[config.mk]
export PLATFORM = ihp-sg13g2
export DESIGN_NAME = iommu_wsi_gen
export DESIGN_NICKNAME = d
export VERILOG_FILES = /design/src/rtl/iommu_pkg.sv /design/src/rtl/iommu_wsi_pulse_ctr.sv /design/src/rtl/iommu_wsi_gen.sv
export SDC_FILE = /design/constraint.sdc
export NUM_CORES = 1
export LEC_CHECK = 0
export ABC_AREA = 1
export BUFFER_PORTS_ARGS = -buffer_cell sg13g2_buf_2
export CAP_MARGIN = 20
export CORE_MARGIN = 25
export CORE_UTILIZATION = 60
export DETAILED_ROUTE_END_ITERATION = 10
export PLACE_DENSITY = 0.82
export SLEW_MARGIN = 10
export SYNTH_ARGS = -nofsm -noshare
export SYNTH_HDL_FRONTEND = slang
export SYNTH_SLANG_ARGS = --single-unit
[constraint.sdc]
create_clock -name clk_i -period 3.8 [get_ports clk_i]
set_input_delay 1.14 -clock clk_i [delete_from_list [all_inputs] [get_ports clk_i]]
set_output_delay 1.14 -clock clk_i [all_outputs]
set_load 0.05 [all_outputs]
[src/rtl/iommu_pkg.sv]
// IOMMU shared constants.
// WSI source indices and default generator sizing.
package iommu_pkg;

    localparam int WSI_SRC_CIP      = 0;
    localparam int WSI_SRC_FIP      = 1;
    localparam int WSI_SRC_PMIP     = 2;
    localparam int WSI_SRC_PIP      = 3;

    localparam int WSI_N_SRC        = 4;
    localparam int WSI_N_VEC        = 16;
    localparam int WSI_VEC_W        = 4;
    localparam int WSI_PULSE_CYCLES = 4;

endpackage

[src/rtl/iommu_wsi_pulse_ctr.sv]
// Per-vector WSI wire driver.
// Level pass-through or reloadable fixed-width pulse counter.
module iommu_wsi_pulse_ctr
    import iommu_pkg::*;
#(
    parameter int PULSE_CYCLES = WSI_PULSE_CYCLES
) (
    input  logic clk_i,
    input  logic rst_ni,
    input  logic load,
    input  logic clr,
    input  logic level_req,
    input  logic pulse_mode,
    output logic wsi
);

    localparam int CW = $clog2(PULSE_CYCLES + 1);

    logic [CW-1:0] cnt_q;
    logic [CW-1:0] cnt_d;

    // A reload while running restarts the full width, so pulses merge.
    always_comb begin
        cnt_d = cnt_q;
        if (clr) begin
            cnt_d = '0;
        end else if (pulse_mode && load) begin
            cnt_d = CW'(PULSE_CYCLES);
        end else if (cnt_q != '0) begin
            cnt_d = cnt_q - CW'(1);
        end
    end

    always_ff @(posedge clk_i or negedge rst_ni) begin
        if (!rst_ni) begin
            cnt_q <= '0;
            wsi   <= 1'b0;
        end else begin
            cnt_q <= cnt_d;
            wsi   <= pulse_mode ? (cnt_d != '0) : level_req;
        end
    end

endmodule

[src/rtl/iommu_wsi_gen.sv]
// IOMMU wired-signalled interrupt generator.
// Maps ipsr pending sources onto WSI wires via icvec.
module iommu_wsi_gen
    import iommu_pkg::*;
#(
    parameter int N_SRC        = WSI_N_SRC,
    parameter int N_VEC        = WSI_N_VEC,
    parameter int VEC_W        = WSI_VEC_W,
    parameter int PULSE_CYCLES = WSI_PULSE_CYCLES
) (
    input  logic                   clk_i,
    input  logic                   rst_ni,
    input  logic                   wsi_en_i,
    input  logic                   pulse_mode_i,
    input  logic [N_SRC-1:0]       src_pend_i,
    input  logic [N_SRC-1:0]       src_mask_i,
    input  logic [N_SRC*VEC_W-1:0] src_vec_i,
    output logic [N_VEC-1:0]       wsi_wires_o,
    output logic                   vec_err_o
);

    logic [N_SRC-1:0] active;
    logic [N_SRC-1:0] vec_ok;
    logic [N_SRC-1:0] trig;
    logic [N_SRC-1:0] pend_q;
    logic [N_VEC-1:0] load;
    logic [N_VEC-1:0] level_req;
    logic             mode_q;
    logic             mode_vld_q;
    logic             mode_chg;
    logic             ctr_clr;

    always_comb begin
        active = src_pend_i & ~src_mask_i & {N_SRC{wsi_en_i}};
        trig   = active & ~pend_q;
        for (int s = 0; s < N_SRC; s++) begin
            vec_ok[s] = 32'(src_vec_i[s*VEC_W +: VEC_W]) < N_VEC;
        end
    end

    // Vector match implies range check, so bad vectors drive nothing.
    always_comb begin
        load      = '0;
        level_req = '0;
        for (int v = 0; v < N_VEC; v++) begin
            for (int s = 0; s < N_SRC; s++) begin
                if (src_vec_i[s*VEC_W +: VEC_W] == VEC_W'(v)) begin
                    if (active[s]) level_req[v] = 1'b1;
                    if (trig[s])   load[v]      = 1'b1;
                end
            end
        end
    end

    // First cycle out of reset has no prior mode to compare against.
    assign mode_chg = mode_vld_q && (mode_q != pulse_mode_i);
    assign ctr_clr  = !wsi_en_i || mode_chg;

    always_ff @(posedge clk_i or negedge rst_ni) begin
        if (!rst_ni) begin
            pend_q     <= '0;
            mode_q     <= 1'b0;
            mode_vld_q <= 1'b0;
            vec_err_o  <= 1'b0;
        end else begin
            pend_q     <= active;
            mode_q     <= pulse_mode_i;
            mode_vld_q <= 1'b1;
            vec_err_o  <= |(active & ~vec_ok);
        end
    end

    for (genvar v = 0; v < N_VEC; v++) begin : g_vec
        iommu_wsi_pulse_ctr #(
            .PULSE_CYCLES(PULSE_CYCLES)
        ) u_ctr (
            .clk_i      (clk_i),
            .rst_ni     (rst_ni),
            .load       (load[v]),
            .clr        (ctr_clr),
            .level_req  (level_req[v]),
            .pulse_mode (pulse_mode_i),
            .wsi        (wsi_wires_o[v])
        );
    end

endmodule
# Yosys cells after proc, flatten, opt, wreduce, memory -nomap -nowiden
# Cells that the tools add are included.
word_totals:
  regBits: 70
  input_bits: 28
  output_inout_bits: 17
  elab_cells: 462
classes:
  n_addsub: 16
  n_eq_ne: 61
  mux: 290
  bitwise: 5
  n_reduce_logical: 55
op_table:
  columns: ["op", "count"]
  rows:
  - ["$mux W1", 242]
  - ["$mux W3", 48]
  - ["$eq A4 B4 Y1 const B", 32]
  - ["$reduce_bool A3 Y1", 32]
  - ["$eq A4 B3 Y1 const B", 16]
  - ["$sub A3 B1 Y3 const B", 16]
  - ["$eq A4 B2 Y1 const B", 8]
  - ["$logic_and A1 B1 Y1", 17]
  - ["$eq A4 B1 Y1 const B", 4]
  - ["$logic_not A4 Y1", 4]
  - ["$and A4 B4 Y4", 3]
  - ["$not A4 Y4", 2]
  - ["$logic_not A1 Y1", 1]
  - ["$logic_or A1 B1 Y1", 1]
  - ["$ne A1 B1 Y1", 1]

# Longest topological paths before layout
# Gate-level depths: netlist of the first run.
logic_depth:
  word_depth: 17
  depth_mapped: 15
  depth_no_buf: 14

# Hierarchy
# A second synthesis of the first run with hierarchy kept.
hier_totals:
  cells_unflattened: 667
  hier_area_um2: 9044.8
modules_own_cells:
  columns: ["mod", "instances", "cells_each", "area_each_um2", "seq_area_each_um2"]
  rows:
  - ["iommu_wsi_pulse_ctr (g_vec[10].u_ctr ...)", 15, 23, 391.9, 196.0]
  - ["iommu_wsi_gen", 1, 299, 2796.0, 293.9]
  - ["iommu_wsi_pulse_ctr (g_vec[0].u_ctr)", 1, 23, 370.1, 196.0]

# Least setup slack after synthesis of the first run
# Ideal clock, no wire load.
synth_path:
  path_type: "input to register"
  startpoint: "input wsi_en_i"
  endpoint: "register g_vec[7].u_ctr.wsi"
  arrival_ps: 1923
  setup_slack_ps: 1757
  path_stages: 12
  path_buffers: 2
  cell_sequence: "buf_8 nand3_1 buf_4 nor3_2 nand3_1 nand3_1 nand2_2 nand2_2 nand2_2 nand2_2 nor2_2 nor2_2"
synth_via:
  elab_chain_cells: 15
synth_lines:
  columns: ["element", "line_no", "source"]
  rows:
  - ["start, declared", "iommu_wsi_gen.sv:13", "input logic wsi_en_i,"]
  - ["$and A4 B4 Y4", "iommu_wsi_gen.sv:34", "active = src_pend_i & ~src_mask_i & {N_SRC{wsi_en_i}};"]
  - ["$and A4 B4 Y4", "iommu_wsi_gen.sv:35", "trig = active & ~pend_q;"]
  - ["$mux W1", "iommu_wsi_gen.sv:49", "if (trig[s]) load[v] = 1'b1;"]
  - ["$mux W1", "iommu_wsi_gen.sv:47", "if (src_vec_i[s*VEC_W +: VEC_W] == VEC_W'(v)) begin"]
  - ["$mux W1", "iommu_wsi_gen.sv:49", null]
  - ["$mux W1", "iommu_wsi_gen.sv:47", null]
  - ["$mux W1", "iommu_wsi_gen.sv:49", null]
  - ["$mux W1", "iommu_wsi_gen.sv:47", null]
  - ["$mux W1", "iommu_wsi_gen.sv:49", null]
  - ["$mux W1", "iommu_wsi_gen.sv:47", null]
  - ["$logic_and A1 B1 Y1", "iommu_wsi_pulse_ctr.sv:27", "end else if (pulse_mode && load) begin"]
  - ["$mux W3", "iommu_wsi_pulse_ctr.sv:27", null]
  - ["$mux W3", "iommu_wsi_pulse_ctr.sv:25", "if (clr) begin"]
  - ["$reduce_bool A3 Y1", "iommu_wsi_pulse_ctr.sv:40", "wsi <= pulse_mode ? (cnt_d != '0) : level_req;"]
  - ["$mux W1 *", "iommu_wsi_pulse_ctr.sv:40", null]
  - ["end signal, assigned", "iommu_wsi_pulse_ctr.sv:40", null]
  - ["end, declared", "iommu_wsi_pulse_ctr.sv:14", "output logic wsi"]
# Every way passes the cells marked *; elsewhere a longest branch is shown, timed or not.

# Worst setup path after layout of the first run
layout_path:
  startpoint: "input pulse_mode_i"
  endpoint: "register g_vec[4].u_ctr.wsi"
layout_via:
  elab_chain_cells: 6
layout_lines:
  columns: ["element", "line_no", "source"]
  rows:
  - ["start, declared", "iommu_wsi_gen.sv:14", "input logic pulse_mode_i,"]
  - ["$ne A1 B1 Y1", "iommu_wsi_gen.sv:56", "assign mode_chg = mode_vld_q && (mode_q != pulse_mode_i);"]
  - ["$logic_and A1 B1 Y1", "iommu_wsi_gen.sv:56", null]
  - ["$logic_or A1 B1 Y1", "iommu_wsi_gen.sv:57", "assign ctr_clr = !wsi_en_i || mode_chg;"]
  - ["$mux W3", "iommu_wsi_pulse_ctr.sv:25", null]
  - ["$reduce_bool A3 Y1", "iommu_wsi_pulse_ctr.sv:40", null]
  - ["$mux W1 *", "iommu_wsi_pulse_ctr.sv:40", null]
  - ["end signal, assigned", "iommu_wsi_pulse_ctr.sv:40", null]
  - ["end, declared", "iommu_wsi_pulse_ctr.sv:14", null]
# Marks and branches as above.

==> results.yml, run 1 <==
layout:
  mostFrequentLayoutCell: "nand2_1"
  drive_gt1_frac: 0.2247
  area_growth_pct: 7.144
  final_cell_mix: "nand2_1 (97), inv_1 (85), nor2_1 (75)"
  post-route-cell-area_um2: 9143
  n_antenna_cell: 0
  fill_cells: 722
  nets: 732
synth:
  synth_top_cell_by_area: "dfrbpq_1"
  yosysWarnings: 1
  netlist.area_leader.share: 0.4019
  yosysUniqueCellTypes: 27
  syn_area_per_cell_um2: 13.09
  yosys-top-cells-area: "dfrbpq_1 (40%), nand2_1 (8.3%), nand2_2 (6.6%), nor2_1 (6.4%), nand3_1 (5.6%)"
  synthCells: 652
  syn_nets: 680
  ys_ff_latch: 70
  synth_flop_cell: "dfrbpq_1"
  syn_area_um2: 8533
  seq_area_frac_synth: 0.4019
floorplanning:
  core_um2: 13890
  die_w_um: 169.3
  ios: 45
  num_tap_cells: 0
  rows: 31
  die_area_um2: 28650
  initial_core_util: 0.6142
  die_h_um: 169.3
status:
  violations: "fanout limit"
  status: "complete, but fails checks"
sta:
  drv_slew: 0
  drv_fanout: 1
  whs_ns: 0.2780
  max_slew_margin: 0.8328
  post-route-min-period_ns: 2.313
  worst-slew-pin-transition_ns: 0.4192
  tns_ns: 0
  rsz0062_at_grt: "false"
  hold_viol_final: 0
  fmax_ghz: 0.4324
  final-setup-viol-count: 0
  finClkSkew_ns: 0.01266
  fin_crit_sh: 0.6086
grt:
  grt_pass1_wl_mm: 26.15
  grtUsageTotal: 0.08032
  grt_pass1_vias: 4148
  grt_max_degree: 17
  antenna_found_initial: 0
  gr-usage-metal4: 0.003306
  grt_busiest_layer: "Metal2"
  metal2_usage: 0.2136
  use_metal3: 0.1159
  gr-total-overflow: 0
route:
  ant_nets: 0
  wl_metal2_mm: 8.443
  drtIter0Drc: 329
  routed_via_density: 6.294
  wire_per_inst_um: 23.00
  drc: 0
  drtPass1Iterations: 5
  metal4WireLength_mm: 1.312
  wl_metal3_mm: 6.602
  vias: 4481
  drt-total-wl_mm: 16.38
power_and_ir_drop:
  power.total_mw: 1.685
  ir_drop_mv: 3.215
  p_per_area_nw_per_um2: 184.3
  leakagePower_nw: 343.9
clock_network:
  cts-root-buf: "buf_4"
  postCtsSetupBuffers: 0
  cts_tree: "built"
  clkLatencyLatePin_ns: 0.34
  hold_buffers: 0
  cts_max_level: 4
  clkSinkCount: 70
  clk_pin_slew_ns: 0.03
  ctsLongestPathBuffers: 2
  cts_resized: 0
  cts_buffers: 17
hold_path:
  hp-class: "reg -> reg"
  whs_path_depth: 1
critical_path:
  cp_max_fo: 8
  start_kind: "input port"
  worstSetupPathType: "in -> reg"
  cpMaxStageDelayCell: "buf_1"
  cp_slowest_stage_delay_ns: 0.28
  cp-end-kind: "flop"
  arrival_ns: 2.53
  reg2reg_slack_ns: 2.24
  reg2reg_depth: 10
  worstPathCellList: "buf_2, o21ai_1, a21oi_1, nor2_2, buf_1, buf_1, o21ai_1, nand2b_2, a21oi_1, nor2_2, nor2b_2"
  crit_required_ns: 4.02
run:
  maxCapViolCount: 0
placed_design:
  placed_area_um2: 8696
  dp_hpwl_mm: 12.95
  io_buffers: 43
  place_congestion: 0.5272
cells by family (layout without fill, tap and decap cells):
family                 count (synthesis)  after routing  share of synthesized area
AND/OR/NAND/NOR                      392            392                     0.4138
buffers and inverters                113            173                    0.09824
AO/OA/AOI/OAI                         75             75                    0.08440
flip-flops                            70             70                     0.4019
other                                  2              2                   0.001701
through the flow:
stage	worst slack, ns	utilization	std cells
floorplan	1.757	-	652
global placement	1.269	0.6260	685
global route	1.393	0.6581	712
CTS	1.519	0.6581	712
finish	1.487	0.6581	712
detailed placement	1.170	0.6260	685
layer usage:
metal   vias to the layer above  part of all wire
Metal1                     2229                 -
Metal2                     1995              0.52
Metal3                      254              0.40
Metal4                        3             0.080
Metal5                        -            0.0012
final timing paths:
kind,start,end
worst max-delay path,pulse_mode_i,g_vec[4].u_ctr.wsi
worst min-delay path,g_vec[13].u_ctr.cnt_q[0],g_vec[13].u_ctr.cnt_q[0]
worst max register to register,mode_q,g_vec[4].u_ctr.wsi
worst min register to register,g_vec[13].u_ctr.cnt_q[0],g_vec[13].u_ctr.cnt_q[0]
max in group asynchronous,rst_ni,g_vec[6].u_ctr.cnt_q[1]
min in group asynchronous,rst_ni,g_vec[12].u_ctr.cnt_q[1]
cell type report:
type | count | area, um^2 | area share
timing repair buffer | 71 | 593.3 | 0.06489
inverter | 75 | 408.2 | 0.04465
clock buffer | 17 | 391.9 | 0.04287
sequential | 70 | 3429 | 0.3751
clock inverter | 10 | 54.43 | 0.005954
tie | 2 | 14.52 | 0.001588
multi-input combinational | 467 | 4251 | 0.4650
worst max-delay path, delay by kind of cell:
family | cells | cell delay (ns)
compound gates | 4 | 0.35
simple gates | 4 | 0.38
buf+inv | 3 | 0.65
cells in the mapped netlist, types with 8 or more instances:
cell type   n
nand2_1    97
inv_1      75
nor2_1     75
dfrbpq_1   70
nand3_1    53
nand2_2    52
a21oi_1    41
o21ai_1    24
buf_1      22
nor2b_1    21
nand4_1    20
nor2_2     18
nor3_1     14
nand2b_1   12
nor2b_2    12
nand2b_2    8
report_power, final:
group | switching [mW] | total [mW] | internal (mW)
clock | 0.209 | 0.535 | 0.325
sequential | 0.00405 | 1.01 | 1.01
combinational | 0.0945 | 0.136 | 0.0416
total | 0.308 | 1.69 | 1.38
registers in the layout, indices dropped and copies added (netlist names):
signal,flops
mode_vld_q,1
g_vec.u_ctr.cnt_q,48
pend_q,4
g_vec.u_ctr.wsi,16
mode_q,1
Note: power is estimated with default switching activity, not from simulation.
==> run 2: changes to the inputs <==
==> constraint.sdc (replaced) <==
create_clock -name clk_i -period 2.24 [get_ports clk_i]
set_input_delay 0.672 -clock clk_i [delete_from_list [all_inputs] [get_ports clk_i]]
set_output_delay 0.672 -clock clk_i [all_outputs]
set_load 0.05 [all_outputs]
==> results.yml, run 2 (synthesis results as in run 1) <==
status:
  status: "complete, but fails checks"
  violations: "fanout limit"
sta:
  whs_ns: 0.2811
  drv_fanout: 1
  worst-slew-pin-transition_ns: 0.3831
  rsz0062_at_grt: "false"
  max_slew_margin: 0.8472
  final-setup-viol-count: 0
  post-route-min-period_ns: 1.664
  tns_ns: 0
  setup_slack_ns: 0.5758
  hold_viol_final: 0
  finClkSkew_ns: 0.01671
  fin_crit_sh: 0.7429
  fmax_ghz: 0.6009
  drv_slew: 0
clock_network:
  cts_buffers: 17
  clkSinkCount: 70
  clkLatencyLatePin_ns: 0.35
  cts-root-buf: "buf_4"
  hold_buffers: 0
  cts_resized: 0
  cts_tree: "built"
  cts_max_level: 4
  clk_pin_slew_ns: 0.03
  ctsLongestPathBuffers: 2
  postCtsSetupBuffers: 0
power_and_ir_drop:
  p_per_area_nw_per_um2: 311.8
  pwr-share-clk: 0.318
  power_switching_mw: 0.5290
  leakagePower_nw: 337.9
  pwr-share-comb: 0.082
  swShare: 0.1843
  seqPwrFrac: 0.599
  ir_drop_mv: 9.360
  intPower_mw: 2.340
floorplanning:
  core_um2: 13890
  rows: 31
  die_w_um: 169.3
  initial_core_util: 0.6142
  die_area_um2: 28650
  die_h_um: 169.3
  num_tap_cells: 0
  ios: 45
placed_design:
  place_congestion: 0.5177
  io_buffers: 43
  placed_area_um2: 8756
  post-place-ws_ns: 0.2471
  dp_hpwl_mm: 13.14
grt:
  antenna_found_initial: 0
  grt_max_degree: 17
  gr-total-overflow: 0
  grtUsageTotal: 0.08077
  grt_pass1_vias: 4225
  grt_pass1_wl_mm: 26.32
critical_path:
  critical_path.most_common_cell: "nand2_2"
  cpMaxStageDelayCell: "nor3_2"
  crit_required_ns: 2.46
  worstPathBufferInverterCount: 1
  cp_slowest_stage_delay_ns: 0.32
  cp_max_fo: 8
  reg2reg_to: "g_vec[14].u_ctr.wsi"
  start_kind: "input port"
  reg2reg_slack_ns: 0.96
  worstSetupPathType: "in -> reg"
  worstPathCellList: "buf_2, nand3_1, nor3_2, nand3_1, nand3_1, nand2_2, nand2_2, nand2_2, nand2_2, nor2_2, nor2b_2"
  cp_top_family: "simple AND/OR/NAND/NOR gates"
  worstReg2RegStart: "mode_q"
  arrival_ns: 1.88
  reg2reg_depth: 10
  cp-end-kind: "flop"
route:
  drt-total-wl_mm: 16.39
  drc: 0
  vias: 4376
  wire_per_inst_um: 22.86
  ant_nets: 0
  routed_via_density: 6.103
  drtIter0Drc: 271
  drtPass1Iterations: 4
layout:
  area_growth_pct: 7.846
  final_cell_mix: "nand2_1 (97), inv_1 (85), nor2_1 (75)"
  largest_reg_flops: 48
  largest_register: "g_vec.u_ctr.cnt_q"
  n_antenna_cell: 0
  drive_gt1_frac: 0.2301
  nets: 737
  mostFrequentLayoutCell: "nand2_1"
  post-route-cell-area_um2: 9203
  reg.largest.list: "g_vec.u_ctr.cnt_q x48, g_vec.u_ctr.wsi x16, pend_q x4"
  post-route-util: 0.6624
hold_path:
  whs_path_depth: 1
  whs_endpoint: "g_vec[9].u_ctr.cnt_q[0]"
  hp-start: "g_vec[9].u_ctr.cnt_q[0]"
  hp-class: "reg -> reg"
run:
  maxCapViolCount: 0
run 2: layer usage:
metal / up-vias / track usage / wire length, um
Metal5: - / 0 / 5
Metal4: 2 / 0.001102 / 1009
Metal3: 185 / 0.1117 / 6492
Metal2: 1951 / 0.2234 / 8886
Metal1: 2238 / - / -
run 2: final cells by class:
cell class              instances  area (um^2)
repair buffers                 76        653.2
fillers                       733         4690
clock inverters                10        54.43
inverters                      75        408.2
flip-flops and latches         70         3429
clock buffers                  17        391.9
tie cells                       2        14.52
multi-input cells             467         4251
run 2: power by group through the flow:
stage / Combinational [mW] / Clock (mW) / Sequential (mW)
2_1_floorplan: 0.163 / 0 / 1.74
3_3_place_gp: 0.229 / 0 / 1.74
3_5_place_dp: 0.234 / 0 / 1.74
4_1_cts: 0.235 / 0.927 / 1.72
5_1_grt: 0.257 / 0.994 / 1.72
6_report: 0.236 / 0.914 / 1.72
run 2: worst max-delay path by stage:
stage | startpoint | end | cells after the start
floorplan | wsi_en_i | g_vec[7].u_ctr.wsi | 12
global placement | wsi_en_i | g_vec[11].u_ctr.wsi | 11
detailed placement | wsi_en_i | g_vec[11].u_ctr.wsi | 11
CTS | wsi_en_i | g_vec[11].u_ctr.wsi | 11
global route | wsi_en_i | g_vec[14].u_ctr.wsi | 11
finish | wsi_en_i | g_vec[11].u_ctr.wsi | 11
run 2: metrics by stage:
step	cells	power, mW
global route	717	2.971
global placement	690	1.966
floorplan	652	1.898
CTS	717	2.882
finish	717	2.870
detailed placement	690	1.971
==> run 3: changes to the inputs <==
==> constraint.sdc (replaced) <==
create_clock -name clk_i -period 1.6 [get_ports clk_i]
set_input_delay 0.48 -clock clk_i [delete_from_list [all_inputs] [get_ports clk_i]]
set_output_delay 0.48 -clock clk_i [all_outputs]
set_load 0.05 [all_outputs]
==> results.yml, run 3 (synthesis results as in run 1) <==
layout:
  reg.largest.list: "g_vec.u_ctr.cnt_q x48, g_vec.u_ctr.wsi x16, pend_q x4"
  mostFrequentLayoutCell: "nand2_1"
  largest_register: "g_vec.u_ctr.cnt_q"
  drive_gt1_frac: 0.2436
  largest_reg_flops: 48
  n_antenna_cell: 0
  final_cell_mix: "nand2_1 (97), inv_1 (85), nor2_1 (75)"
  post-route-util: 0.6881
  area_growth_pct: 12.03
  nets: 767
clock_network:
  cts_buffers: 17
  cts_tree: "built"
  cts_max_level: 4
  hold_buffers: 0
  ctsLongestPathBuffers: 2
  clkSinkCount: 70
  clk_pin_slew_ns: 0.03
  postCtsSetupBuffers: 0
  clkLatencyLatePin_ns: 0.34
  cts-root-buf: "buf_4"
  cts_resized: 0
run:
  maxCapViolCount: 0
critical_path:
  worstSetupPathType: "in -> reg"
  cp-end-kind: "flop"
  start_kind: "input port"
  arrival_ns: 1.53
  crit_required_ns: 1.81
  cp_max_fo: 8
route:
  routed_via_density: 6.063
  ant_nets: 0
  drtPass1Iterations: 5
  drt-total-wl_mm: 17.13
  drtIter0Drc: 455
  drc: 0
  wire_per_inst_um: 22.93
  vias: 4529
floorplanning:
  core_um2: 13890
  initial_core_util: 0.6142
  die_area_um2: 28650
  num_tap_cells: 0
  die_h_um: 169.3
  die_w_um: 169.3
  rows: 31
  ios: 45
sta:
  drv_fanout: 1
  rsz0062_at_grt: "false"
  finClkSkew_ns: 0.01239
  hold_viol_final: 0
  worst-slew-pin-transition_ns: 0.2410
  max_slew_margin: 0.9039
  fin_crit_sh: 0.8207
  final-setup-viol-count: 0
  drv_slew: 0
  fmax_ghz: 0.7616
  post-route-min-period_ns: 1.313
  whs_ns: 0.2800
  tns_ns: 0
placed_design:
  io_buffers: 43
  dp_hpwl_mm: 13.82
  place_congestion: 0.5386
grt:
  grt_pass1_wl_mm: 27.42
  antenna_found_initial: 0
  gr-total-overflow: 0
  grtUsageTotal: 0.08325
  grt_max_degree: 17
  grt_pass1_vias: 4427
power_and_ir_drop:
  pwr-share-clk: 0.314
  power_switching_mw: 0.7368
  swShare: 0.1827
  intPower_mw: 3.296
  power.total_mw: 4.033
  p_per_area_nw_per_um2: 421.8
  leakagePower_nw: 324.3
  pwr-share-comb: 0.089
  ir_drop_mv: 7.988
  seqPwrFrac: 0.597
hold_path:
  hp-class: "reg -> reg"
status:
  status: "complete, but fails checks"
  violations: "fanout limit"
## run 3: cell types whose count changed in the layout (fill, tap and decap cells not counted), sizes merged
cell	previous run	this run
buf	93	123
## run 3: per-layer routing
metal | global-route usage | vias to the layer above | wire [um] | share of wire
Metal5 | 0 | - | 15 | 0.00088
Metal2 | 0.2169 | 1999 | 9029 | 0.53
Metal3 | 0.1226 | 225 | 6923 | 0.40
Metal4 | 0.004723 | 2 | 1160 | 0.068
Metal1 | - | 2303 | - | -
## run 3: final timing paths
kind	from	end	slack [ns]	cells after the start
worst min register to register	g_vec[13].u_ctr.cnt_q[0]	g_vec[13].u_ctr.cnt_q[0]	0.28	1
max in group asynchronous	rst_ni	g_vec[2].u_ctr.wsi	0.77	3
min in group asynchronous	rst_ni	g_vec[7].u_ctr.cnt_q[2]	0.41	1
worst min-delay path	g_vec[13].u_ctr.cnt_q[0]	g_vec[13].u_ctr.cnt_q[0]	0.28	1
worst max-delay path	wsi_en_i	g_vec[11].u_ctr.wsi	0.29	14
worst max register to register	pend_q[2]	g_vec[1].u_ctr.wsi	0.33	10
## run 3: area by class of cell
type                            instances  area (um^2)
Clock buffer                           17        391.9
Clock inverter                         10        54.43
Fill cell                             698         4333
Inverter                               75        408.2
Multi-Input combinational cell        467         4251
Sequential cell                        70         3429
Tie cell                                2        14.52
Timing Repair Buffer                  106         1011
## run 3: power groups by stage
stage | registers [mW] | logic, mW | clock network (mW)
4_1_cts | 2.41 | 0.358 | 1.29
5_1_grt | 2.41 | 0.392 | 1.37
2_1_floorplan | 2.43 | 0.228 | 0
3_3_place_gp | 2.43 | 0.349 | 0
3_5_place_dp | 2.43 | 0.357 | 0
6_report | 2.41 | 0.359 | 1.26
## run 3: per-stage QoR
stage	cell area (um^2)	std cells	setup slack, ns
2_1_floorplan	8533	652	0.2174
3_3_place_gp	9114	720	0.02534
3_5_place_dp	9114	720	-0.01602
4_1_cts	9560	747	0.3276
5_1_grt	9560	747	0.2078
6_report	9560	747	0.2869
## run 3: worst max-delay path, cell delays in order
cell and delay (ns):
buf_2 0.11, nand2_1 0.07, nor2b_1 0.09, buf_1 0.18, nand3_1 0.13, nor2_1 0.08
nor2b_1 0.04, nand3_1 0.06, nand2_2 0.07, nand2_2 0.04, nand2_2 0.06, nand2_2 0.04
nor2_2 0.03, nor2b_2 0.04
